[src/rtl/imem_loader.sv]
// Boot-time instruction-memory loader: byte stream -> big-endian words -> sequential writes.
// Optional IMEM_LOADER_CHECKSUM_EN adds a trailing XOR checksum byte (CHK state).
module imem_loader #(
    parameter int ADDR_W = 10
) (
    input  logic        clk,
    input  logic        rst_n,
    input  logic        start,
    input  logic [7:0]  byte_in,
    input  logic        byte_valid,
    output logic        byte_ready,
    output logic        wr_en,
    output logic [31:0] wr_addr,
    output logic [31:0] wr_data,
    output logic        cpu_hold,
    output logic        done,
    output logic        error
);

    localparam int IDX_W = ADDR_W + 1;

    // Handshake: a byte moves on a rising edge when byte_valid && byte_ready;
    // byte_ready depends on state only, never on byte_valid.
    typedef enum logic [2:0] {
        S_IDLE  = 3'd0,
        S_HDR0  = 3'd1,
        S_HDR1  = 3'd2,
        S_LOAD  = 3'd3,
`ifdef IMEM_LOADER_CHECKSUM_EN
        S_CHK   = 3'd4,
`endif
        S_DONE  = 3'd5,
        S_ERROR = 3'd6
    } state_e;

    state_e             state_q, state_d;
    logic [7:0]         hdr_hi_q, hdr_hi_d;
    logic [IDX_W-1:0]   last_idx_q, last_idx_d;
    logic [IDX_W-1:0]   word_idx_q, word_idx_d;
    logic [1:0]         phase_q, phase_d;
    logic [23:0]        buf_q, buf_d;
    logic               wr_en_q, wr_en_d;
    logic [31:0]        wr_addr_q, wr_addr_d;
    logic [31:0]        wr_data_q, wr_data_d;
`ifdef IMEM_LOADER_CHECKSUM_EN
    logic [7:0]         csum_q, csum_d;
`endif

    logic               accept;
    logic [15:0]        n_hdr;
    logic               oversize;

    assign accept   = byte_valid && byte_ready;
    assign n_hdr    = {hdr_hi_q, byte_in};
    assign oversize = 32'(n_hdr) > (32'd1 << ADDR_W);

    always_ff @(posedge clk or negedge rst_n) begin
        if (!rst_n) begin
            state_q    <= S_IDLE;
            hdr_hi_q   <= '0;
            last_idx_q <= '0;
            word_idx_q <= '0;
            phase_q    <= '0;
            buf_q      <= '0;
            wr_en_q    <= 1'b0;
            wr_addr_q  <= '0;
            wr_data_q  <= '0;
`ifdef IMEM_LOADER_CHECKSUM_EN
            csum_q     <= '0;
`endif
        end else begin
            state_q    <= state_d;
            hdr_hi_q   <= hdr_hi_d;
            last_idx_q <= last_idx_d;
            word_idx_q <= word_idx_d;
            phase_q    <= phase_d;
            buf_q      <= buf_d;
            wr_en_q    <= wr_en_d;
            wr_addr_q  <= wr_addr_d;
            wr_data_q  <= wr_data_d;
`ifdef IMEM_LOADER_CHECKSUM_EN
            csum_q     <= csum_d;
`endif
        end
    end

    always_comb begin
        state_d    = state_q;
        hdr_hi_d   = hdr_hi_q;
        last_idx_d = last_idx_q;
        word_idx_d = word_idx_q;
        phase_d    = phase_q;
        buf_d      = buf_q;
        wr_en_d    = 1'b0;
        wr_addr_d  = wr_addr_q;
        wr_data_d  = wr_data_q;
`ifdef IMEM_LOADER_CHECKSUM_EN
        csum_d     = csum_q;
`endif
        case (state_q)
            S_IDLE, S_DONE, S_ERROR: begin
                if (start) begin
                    state_d    = S_HDR0;
                    word_idx_d = '0;
                    phase_d    = '0;
`ifdef IMEM_LOADER_CHECKSUM_EN
                    csum_d     = '0;
`endif
                end
            end
            S_HDR0: begin
                if (accept) begin
                    hdr_hi_d = byte_in;
                    state_d  = S_HDR1;
                end
            end
            S_HDR1: begin
                if (accept) begin
                    if (n_hdr == 16'd0) begin
                        state_d = S_DONE;
                    end else if (oversize) begin
                        state_d = S_ERROR;
                    end else begin
                        // N fits the index width here, so N-1 marks the final word.
                        last_idx_d = IDX_W'(n_hdr - 16'd1);
                        state_d    = S_LOAD;
                    end
                end
            end
            S_LOAD: begin
                if (accept) begin
`ifdef IMEM_LOADER_CHECKSUM_EN
                    csum_d  = csum_q ^ byte_in;
`endif
                    phase_d = phase_q + 2'd1;
                    case (phase_q)
                        2'd0: buf_d[23:16] = byte_in;
                        2'd1: buf_d[15:8]  = byte_in;
                        2'd2: buf_d[7:0]   = byte_in;
                        default: begin
                            wr_en_d    = 1'b1;
                            wr_addr_d  = 32'({word_idx_q, 2'b00});
                            wr_data_d  = {buf_q, byte_in};
                            word_idx_d = word_idx_q + 1'b1;
                            if (word_idx_q == last_idx_q) begin
`ifdef IMEM_LOADER_CHECKSUM_EN
                                state_d = S_CHK;
`else
                                state_d = S_DONE;
`endif
                            end
                        end
                    endcase
                end
            end
`ifdef IMEM_LOADER_CHECKSUM_EN
            S_CHK: begin
                if (accept) begin
                    state_d = (byte_in == csum_q) ? S_DONE : S_ERROR;
                end
            end
`endif
            default: state_d = S_IDLE;
        endcase
    end

    always_comb begin
        byte_ready = 1'b0;
        case (state_q)
            S_HDR0, S_HDR1, S_LOAD: byte_ready = 1'b1;
`ifdef IMEM_LOADER_CHECKSUM_EN
            S_CHK:                  byte_ready = 1'b1;
`endif
            default:                byte_ready = 1'b0;
        endcase
    end

    assign wr_en    = wr_en_q;
    assign wr_addr  = wr_addr_q;
    assign wr_data  = wr_data_q;
    assign cpu_hold = (state_q != S_DONE);
    assign done     = (state_q == S_DONE);
    assign error    = (state_q == S_ERROR);

endmodule

[config.mk]
export PLATFORM = asap7
export DESIGN_NAME = imem_loader
export DESIGN_NICKNAME = d
export VERILOG_FILES = /design/src/rtl/imem_loader.sv
export SDC_FILE = /design/constraint.sdc
export NUM_CORES = 1
export LEC_CHECK = 0
export BUFFER_PORTS_ARGS = -buffer_cell BUFx2_ASAP7_75t_R
export CORE_AREA = 1 1 10.9 14.9
export CORNER = TC
export DETAILED_ROUTE_END_ITERATION = 7
export DIE_AREA = 0 0 11.9 15.9
export GPL_TIMING_DRIVEN = 0
export MAX_ROUTING_LAYER = M5
export PLACE_DENSITY_LB_ADDON = 0.3
export SLEW_MARGIN = 20
export SYNTH_ARGS = -nofsm -noshare
export SYNTH_HDL_FRONTEND = slang
export SYNTH_SLANG_ARGS = --single-unit
[constraint.sdc]
# times in ps, capacitances in fF
create_clock -name clk -period 400 [get_ports clk]
set_input_delay 20 -clock clk [delete_from_list [all_inputs] [get_ports clk]]
set_output_delay 20 -clock clk [all_outputs]
set_load 2 [all_outputs]
==> results.py, run 1 <==
metrics = {
    "run_status": {
        "outcome": "completed",
    },
    "floorplan": {
        "floorplan.initialDensity_pct": 56.5,
        "pin_count": 81,
        "die_area_sq_um": 189,
        "num_rows": 51,
        "chipWidth_um": 11.9,
        "die_height_um": 15.9,
        "core_region_area_sq_um": 135,
    },
    "clocking": {
        "clock_tree_from_tritoncts": "done",
        "tritoncts.num_buffers": 9,
        "max-clock-path-buffers": 2,
        "cts.root.buffer_cell": "BUFx4_ASAP7_75t_R",
        "clock_sink_count": 103,
        "worst_skew_pair.late_latency_ps": 68,
        "ctsHtreeMaxLevel": 3,
        "clkSlewWorstSetupHoldPaths_ps": 32,
        "postCtsSetupRepairBufs": 0,
    },
    "timing": {
        "achievable-frequency_ghz": 2.76,
        "maxSlewViolCount": 0,
        "min_period_ps": 362,
        "part_of_the_cycle_the_worst_path_needs_pct": 90.6,
        "worstMarginPinSlew_ps": 116,
        "setup_viol_count_final": 0,
        "smallest_hold_slack_ps": 3.77,
        "rsz_0062_raised_after_global_routing": "false",
        "tightest_slew_margin_relative_to_the_limit_pct": 63.7,
        "timing.setup.tns_ps": 0,
        "finalHoldViolations": 0,
        "finClkSkew_ps": 5.31,
    },
    "drt": {
        "m4_routed_wl_um": 116,
        "number_of_antenna_violating_nets_in_the_routed_design": 0,
        "drt-pass1-iter-count": 4,
        "routedLengthm2_um": 457,
        "via_per_inst": 6.16,
        "m3RoutedLength_um": 807,
        "drc": 0,
        "wire_length_per_cell_after_detailed_routing_um": 1.73,
        "routed.top_layer": "M5",
        "first_iter_violations": 85,
        "detailroute.via_count": 5140,
        "routed_wl_um": 1440,
    },
    "synthesis": {
        "post_syn_instances": 520,
        "synth_seq_cells": 103,
        "netlist-cell-type-count": 33,
        "syn_avg_cell_area_sq_um": 0.147,
        "mappedNetlistArea_sq_um": 76.5,
        "synth.yosys.seq_area_share_pct": 51.1,
        "count_of_warnings_emitted_by_yosys": 1,
    },
    "power": {
        "power_density_nw_per_um2": 14400,
        "leakage_nw": 63.6,
        "ir_worst_vdd_v": 0.00450,
    },
    "placement": {
        "detailedPlacementHpwl_um": 1090,
        "placer_congestion": 0.605,
        "buffer_ports.inserted": 52,
    },
    "finish": {
        "multiInputGateArea_sq_um": 30.2,
        "final.fill_count": 697,
        "regArea_sq_um": 39.0,
        "antennaDiodeCount": 0,
        "final_layout_size_suffix_gt1_share_pct": 31.9,
        "nets": 740,
        "syn2layout_area_growth_pct": 22.0,
    },
    "run": {
        "max-cap-violations": 0,
    },
    "global_routing": {
        "grt_pass1_vias": 4812,
        "globalRoute.totalOverflow": 0,
        "pin_count_of_the_biggest_net_entering_global_routing": 45,
        "grtUsageTotal_pct": 12.5,
        "grt_first_pass_wirelength_um": 2300,
    },
    "worst_setup_path": {
        "timing.reg2reg.setup_slack_ps": 38,
        "timing.setup.critical_path_class": "flip-flop to flip-flop",
        "crit_path_max_fanout": 10,
        "endpoint_required_time_on_the_critical_path_ps": 453,
        "arrival_time_of_the_worst_setup_path_ps": 415,
        "cp-start-kind": "flip-flop",
        "crit_path_end_kind": "flip-flop",
    },
    "min_path": {
        "worst_hold_path_type": "primary input to flip-flop",
    },
}
==> through the flow <==
step	utilization (%)	instance area, sq um	instances	setup WS, ps	total power, mW
5_1_grt	68.9	93.3	835	26.5	1.39
3_5_place_dp	66.0	89.4	798	45.1	1.17
3_3_place_gp	65.4	88.6	796	49.4	1.16
2_1_floorplan	-	81.8	642	88.3	1.04
4_1_cts	68.8	93.1	833	37.5	1.35
6_report	68.9	93.3	835	37.6	1.34
==> flip-flops by register name, summed over array words and instances (netlist names) <==
register,flops
wr_addr,11
hdr_hi_q,8
word_idx_q,11
phase_q,2
last_idx_q,11
wr_data,32
buf_q,24
state_q,3
wr_en,1
==> layout by cell type, fill, tap and decap left out, drive strengths merged, types with 6 or more instances in the layout <==
cell type / n
AND4: 8
TIELO: 21
OR3: 12
AOI21: 16
NAND2: 49
AND3: 19
XNOR2: 14
TIEHI: 103
NOR2: 34
AO21: 40
DFFASRHQN: 103
BUF: 141
INV: 68
OR4: 6
AND2: 12
OA21: 46
==> layout make-up <==
cell class	instances	share of cell area [%]
plain buffers	56	4.66
flip-flops and latches	103	41.9
inverters	65	3.05
tie cells	124	5.81
repair buffers	75	6.55
multi-input cells	294	32.3
well taps	102	3.19
clock buffers	10	1.20
clock inverters	6	1.36
==> critical path: stages (launching register included) <==
cell and delay, ps:
DFFASRHQNx1_ASAP7_75t_R 76, INVx1_ASAP7_75t_R 34, OR4x1_ASAP7_75t_R 45, OR3x1_ASAP7_75t_R 42
INVx1_ASAP7_75t_R 35, BUFx2_ASAP7_75t_R 42, BUFx2_ASAP7_75t_R 40, OA21x2_ASAP7_75t_R 29
==> metal layers <==
metal / global-route usage (%) / vias to the layer above
M1: - / 1959
M2: 20.2 / 2804
M3: 21.7 / 305
M4: 1.99 / 72
M5: 2.67 / 0
M6: - / 0
M7: - / -
==> worst paths after layout <==
kind / depth (start not counted) / from / end
min in group asynchronous: 5 / rst_n / wr_data[15]
min: 3 / byte_in[6] / buf_q[22]
max: 7 / state_q[2] / wr_data[28]
max in group asynchronous: 6 / rst_n / phase_q[1]
max reg2reg: 7 / state_q[2] / wr_data[28]
min reg2reg: 1 / last_idx_q[10] / last_idx_q[10]
==> what timing repair did <==
action,4_1_cts,5_1_grt
resized for setup,0,0
endpoints found under the hold margin,62,5
hold buffers,19,2
endpoints found under the setup margin,0,0
==> synthesized netlist by cell type (all sizes together) <==
cell type / instances / area (sq um)
DFFASRHQN: 103 / 39.0
INV: 65 / 2.84
BUF: 56 / 4.34
NAND2: 49 / 4.34
OA21: 46 / 4.69
AO21: 40 / 3.50
NOR2: 34 / 2.97
AND3: 19 / 1.66
AOI21: 16 / 1.87
XNOR2: 14 / 2.25
AND2: 12 / 1.05
OR3: 12 / 1.05
AND4: 8 / 0.816
OR4: 6 / 0.612
AND5: 4 / 0.467
OA211: 4 / 0.467
OAI21: 4 / 0.467
OAI22: 4 / 0.583
OR5: 4 / 0.467
XOR2: 4 / 0.642
AO31: 2 / 0.467
AO32: 2 / 0.233
AOI22: 2 / 0.292
NAND3: 2 / 0.321
NOR3: 2 / 0.321
OA31: 2 / 0.437
OR2: 2 / 0.175
TIEHI: 1 / 0.0437
TIELO: 1 / 0.0437
==> where the power goes <==
group | switching, mW | leakage [nW] | internal, mW
Clock | 0.113 | 2.26 | 0.0623
Sequential | 0.0838 | 18.3 | 0.484
Combinational | 0.304 | 43.1 | 0.297
==> kinds of logic (layout without fill, tap and decap cells) <==
group	after synthesis	in the layout	synth area share, %
and+or+nand+nor	154	154	18.6
AOI/OAI and AO/OA	122	122	17.0
buffers and inverters	121	212	9.40
DFF	103	103	51.1
xor gates and xnor gates	18	18	3.78
other	2	124	0.114
No activity file was read; power rests on OpenSTA's default activity.
==> run 2: changes to the inputs <==
- CORE_AREA: 1 1 10.9 14.9 -> 1 1 15.9 22
- DIE_AREA: 0 0 11.9 15.9 -> 0 0 16.9 23
- REMOVE_ABC_BUFFERS: unset -> 1
==> results.py, run 2 (synthesis results as in run 1) <==
metrics = {
    "finish": {
        "finalNonFillerCells": 851,
        "syn2layout_area_growth_pct": 20.4,
        "final_core_utilization_pct": 29.8,
        "most-common-layout-cells": "103 x DFFASRHQNx1_ASAP7_75t_R, 103 x TIEHIx1_ASAP7_75t_R, 83 x BUFx2_ASAP7_75t_R",
        "nets": 704,
        "final_layout_size_suffix_gt1_share_pct": 28.7,
        "postLayoutCellArea_sq_um": 92.1,
        "final.fill_count": 1466,
        "antennaDiodeCount": 0,
        "multiInputGateArea_sq_um": 30.2,
        "regArea_sq_um": 39.0,
        "largest_register_ff_count": 32,
    },
    "timing": {
        "part_of_the_cycle_the_worst_path_needs_pct": 94.5,
        "maxSlewViolCount": 0,
        "smallest_hold_slack_ps": 7.24,
        "min_period_ps": 378,
        "worstMarginPinSlew_ps": 167,
        "rsz_0062_raised_after_global_routing": "false",
        "post-route-worst-setup-slack_ps": 22.2,
        "tightest_slew_margin_relative_to_the_limit_pct": 47.7,
        "setup_viol_count_final": 0,
        "finalHoldViolations": 0,
        "timing.setup.tns_ps": 0,
        "achievable-frequency_ghz": 2.65,
        "finClkSkew_ps": 5.29,
    },
    "run": {
        "max-cap-violations": 0,
    },
    "drt": {
        "m4_routed_wl_um": 106,
        "first_iter_violations": 90,
        "via_per_inst": 5.75,
        "m3RoutedLength_um": 810,
        "routed_wl_um": 1560,
        "detailroute.via_count": 4894,
        "drc": 0,
        "wire_length_per_cell_after_detailed_routing_um": 1.83,
        "drt-pass1-iter-count": 3,
        "number_of_antenna_violating_nets_in_the_routed_design": 0,
        "routedLengthm2_um": 597,
    },
    "global_routing": {
        "pin_count_of_the_biggest_net_entering_global_routing": 39,
        "grt_pass1_vias": 4620,
        "grtUsageTotal_pct": 6.68,
        "globalRoute.totalOverflow": 0,
        "grt_first_pass_wirelength_um": 2460,
    },
    "run_status": {
        "outcome": "completed",
    },
    "clocking": {
        "max-clock-path-buffers": 2,
        "worst_skew_pair.late_latency_ps": 70,
        "clkSlewWorstSetupHoldPaths_ps": 29,
        "clock_tree_from_tritoncts": "done",
        "clock_sink_count": 103,
        "tritoncts.num_buffers": 9,
        "cts.root.buffer_cell": "BUFx4_ASAP7_75t_R",
        "ctsHtreeMaxLevel": 3,
    },
    "power": {
        "ir_worst_vdd_v": 0.00308,
        "leakage_nw": 60.1,
        "totalPowerFinal_mw": 1.35,
        "power_density_nw_per_um2": 14700,
    },
    "worst_setup_path": {
        "endpoint_required_time_on_the_critical_path_ps": 454,
        "r2r.worst_path.cells": 6,
        "timing.setup.critical_path_class": "flip-flop to flip-flop",
        "crit_path_max_fanout": 31,
        "timing.critical_path.slowest_stage_cell": "DFFASRHQNx1_ASAP7_75t_R",
        "critical_path.cell_chain": "OR4x1 -> OR3x2 -> INVx3 -> BUFx16f -> AND2x2 -> AO32x1",
        "buffering_stage_count_on_the_worst_path_with_inverters_included": 2,
        "cp_num_cells": 6,
        "crit_path_end_kind": "flip-flop",
        "critical_path.top_delay_family": "simple AND/OR/NAND/NOR gates",
        "arrival_time_of_the_worst_setup_path_ps": 432,
        "cp-start-kind": "flip-flop",
        "timing.critical_path.slowest_cell_delay_ps": 87,
    },
    "floorplan": {
        "chipWidth_um": 16.9,
        "die_height_um": 23,
        "core_region_area_sq_um": 309,
        "floorplan.initialDensity_pct": 24.8,
        "pin_count": 81,
        "num_rows": 77,
        "die_area_sq_um": 389,
    },
    "placement": {
        "dp_worst_setup_slack_ps": -69.7,
        "detailedPlacementHpwl_um": 1090,
        "placed_cells": 803,
        "placer_congestion": 0.547,
        "buffer_ports.inserted": 59,
        "placedInstanceArea_sq_um": 87.6,
    },
    "min_path": {
        "min_delay_path_depth": 3,
        "worst_hold_path_type": "primary input to flip-flop",
    },
}
run 2: cell types whose count changed in the layout (fill, tap and decap cells not counted), moves of 2 or more:
cell                      before  now
BUFx16f_ASAP7_75t_R            1    4
CKINVDCx5p33_ASAP7_75t_R       2    0
BUFx8_ASAP7_75t_R              0    3
BUFx2_ASAP7_75t_R            120   83
BUFx6f_ASAP7_75t_R             2    0
BUFx3_ASAP7_75t_R              5    8
run 2: final timing paths:
kind                           startpoint              to  slack (ps)
max reg2reg                    state_q[1]  word_idx_q[10]          22
min reg2reg                last_idx_q[10]  last_idx_q[10]          57
min                            byte_in[1]        buf_q[1]           7
min in group asynchronous           rst_n     wr_data[23]          10
max                            state_q[1]  word_idx_q[10]          22
max in group asynchronous           rst_n        buf_q[1]         311
run 2: what timing repair did:
item / 4_1_cts / 5_1_grt
resized for setup: 1 / 0
setup endpoints to repair: 48 / 1
setup buffers: 1 / 7
hold endpoints to repair: 75 / 4
pin swaps: 0 / 0
hold buffers: 21 / 3
run 2: power by group:
part           switching [mW]  leakage, nW  internal [mW]  total, mW
Combinational           0.294         39.3          0.296      0.590
Sequential             0.0900         18.3          0.484      0.574
Clock                   0.100         2.55         0.0899      0.190
run 2: worst register-to-register path: stages (launching register included):
cell                     delay, ps
DFFASRHQNx1_ASAP7_75t_R         87
OR4x1_ASAP7_75t_R               51
OR3x2_ASAP7_75t_R               64
INVx3_ASAP7_75t_R               52
BUFx16f_ASAP7_75t_R             35
AND2x2_ASAP7_75t_R              48
AO32x1_ASAP7_75t_R              26
run 2: area by class of cell:
| type | instances | area share [%] |
|---|---|---|
| repair buffers | 95 | 8.76 |
| clock inverters | 1 | 0.0792 |
| flip-flops and latches | 103 | 42.4 |
| clock buffers | 15 | 2.09 |
| well taps | 154 | 4.88 |
| tie cells | 124 | 5.89 |
| inverters | 65 | 3.12 |
| multi-input cells | 294 | 32.8 |
run 2: per-layer routing:
layer,vias up,part of all wire (%),track usage (%)
M7,-,0,-
M6,0,0,-
M5,0,2.9,1.75
M4,44,6.8,2.07
M3,179,52,10.5
M2,2784,38,10.8
M1,1887,-,-
==> run 3: changes to the inputs <==
- clock period: 400 -> 450 ps (I/O delays scaled with it)
==> results.py, run 3 (synthesis results as in run 1) <==
metrics = {
    "clocking": {
        "clock_sink_count": 103,
        "ctsHtreeMaxLevel": 3,
        "tritoncts.num_buffers": 9,
        "max-clock-path-buffers": 2,
        "worst_skew_pair.late_latency_ps": 70,
        "postCtsResizedCells": 0,
        "clkSlewWorstSetupHoldPaths_ps": 28,
        "clock_tree_from_tritoncts": "done",
        "cts.root.buffer_cell": "BUFx4_ASAP7_75t_R",
    },
    "finish": {
        "syn2layout_area_growth_pct": 18.8,
        "final_core_utilization_pct": 29.4,
        "largest_register_ff_count": 32,
        "final_layout_size_suffix_gt1_share_pct": 27.0,
        "final.fill_count": 1459,
        "finalNonFillerCells": 836,
        "regArea_sq_um": 39.0,
        "most-common-layout-cells": "103 x DFFASRHQNx1_ASAP7_75t_R, 103 x TIEHIx1_ASAP7_75t_R, 75 x BUFx2_ASAP7_75t_R",
        "nets": 689,
        "antennaDiodeCount": 0,
        "multiInputGateArea_sq_um": 30.2,
    },
    "worst_setup_path": {
        "crit_path_end_kind": "flip-flop",
        "timing.critical_path.slowest_cell_delay_ps": 101,
        "crit_path_max_fanout": 31,
        "endpoint_required_time_on_the_critical_path_ps": 504,
        "timing.setup.critical_path_class": "flip-flop to flip-flop",
        "critical_path.top_delay_family": "simple AND/OR/NAND/NOR gates",
        "buffering_stage_count_on_the_worst_path_with_inverters_included": 2,
        "arrival_time_of_the_worst_setup_path_ps": 480,
        "timing.critical_path.slowest_stage_cell": "DFFASRHQNx1_ASAP7_75t_R",
        "critical_path.cell_chain": "OR4x1 -> OR3x1 -> INVx3 -> BUFx16f -> AND2x2 -> AO32x1",
        "cp-start-kind": "flip-flop",
    },
    "power": {
        "leakage_nw": 58.8,
        "power_density_nw_per_um2": 13100,
        "totalPowerFinal_mw": 1.19,
        "ir_worst_vdd_v": 0.00274,
    },
    "drt": {
        "drc": 0,
        "m3RoutedLength_um": 783,
        "m4_routed_wl_um": 103,
        "via_per_inst": 5.77,
        "routed_wl_um": 1530,
        "number_of_antenna_violating_nets_in_the_routed_design": 0,
        "wire_length_per_cell_after_detailed_routing_um": 1.83,
        "first_iter_violations": 78,
        "drt-pass1-iter-count": 3,
        "routedLengthm2_um": 593,
        "detailroute.via_count": 4824,
    },
    "floorplan": {
        "num_rows": 77,
        "pin_count": 81,
        "floorplan.initialDensity_pct": 24.8,
        "chipWidth_um": 16.9,
        "die_height_um": 23,
        "core_region_area_sq_um": 309,
        "die_area_sq_um": 389,
    },
    "global_routing": {
        "globalRoute.totalOverflow": 0,
        "pin_count_of_the_biggest_net_entering_global_routing": 39,
        "grtUsageTotal_pct": 6.59,
        "grt_pass1_vias": 4587,
        "grt_first_pass_wirelength_um": 2430,
    },
    "placement": {
        "buffer_ports.inserted": 59,
        "dp_worst_setup_slack_ps": -19.7,
        "placer_congestion": 0.547,
        "detailedPlacementHpwl_um": 1090,
        "placed_cells": 803,
    },
    "timing": {
        "min_period_ps": 427,
        "finClkSkew_ps": 5.23,
        "worstMarginPinSlew_ps": 167,
        "tightest_slew_margin_relative_to_the_limit_pct": 47.7,
        "rsz_0062_raised_after_global_routing": "false",
        "post-route-worst-setup-slack_ps": 23.3,
        "timing.setup.tns_ps": 0,
        "part_of_the_cycle_the_worst_path_needs_pct": 94.8,
        "maxSlewViolCount": 0,
        "finalHoldViolations": 0,
        "setup_viol_count_final": 0,
        "achievable-frequency_ghz": 2.34,
    },
    "min_path": {
        "worst_hold_path_type": "primary input to flip-flop",
    },
    "run_status": {
        "outcome": "completed",
    },
    "run": {
        "max-cap-violations": 0,
    },
}
==> run 3: timing repair <==
item / 4_1_cts / 5_1_grt
hold buffers: 13 / 3
setup buffers: 1 / 0
endpoints found under the hold margin: 71 / 7
endpoints found under the setup margin: 12 / 0
==> run 3: cell type report <==
class,instances,area share [%]
timing repair buffer,80,7.56
tap,154,4.94
clock buffer,15,2.12
clock inverter,1,0.0802
multi-input combinational,294,33.2
inverter,65,3.16
sequential,103,43.0
tie,124,5.97
==> run 3: worst register-to-register path, delay by kind of cell (launching register included) <==
kind,cells,stage delay (ps)
and+or+nand+nor,3,182
buffers and inverters,2,103
DFF,1,101
AOI/OAI and AO/OA,1,26
==> run 3: worst paths after layout <==
| path | startpoint | to | slack, ps | cells after the start |
|---|---|---|---|---|
| worst max-delay path | state_q[1] | word_idx_q[10] | 23 | 6 |
| worst min-delay path | byte_in[3] | buf_q[11] | 5 | 3 |
| worst max register to register | state_q[1] | word_idx_q[10] | 23 | 6 |
| worst min register to register | last_idx_q[10] | last_idx_q[10] | 57 | 1 |
| max in group asynchronous | rst_n | buf_q[1] | 359 | 5 |
| min in group asynchronous | rst_n | wr_data[23] | 11 | 5 |
==> run 3: layer usage <==
metal	GRT usage, %	share of wire (%)	up-vias
M7	-	0	-
M1	-	-	1857
M3	10.2	51	176
M4	2.07	6.7	44
M2	10.7	39	2747
M5	1.76	3.1	0
M6	-	0	0
==> run 3: through the flow <==
step                instance area (sq um)  hold slack, ps
finish                               90.8            5.49
global route                         90.8           0.353
CTS                                  90.6           0.153
detailed placement                   87.6            45.6
global placement                     86.3            57.3
floorplan                            77.5            1.34
==> run 3: power breakdown <==
part	total [mW]	leakage, nW	switching [mW]	internal, mW
logic	0.504	38.0	0.253	0.251
clock network	0.169	2.55	0.0888	0.0799
registers	0.515	18.3	0.0845	0.430
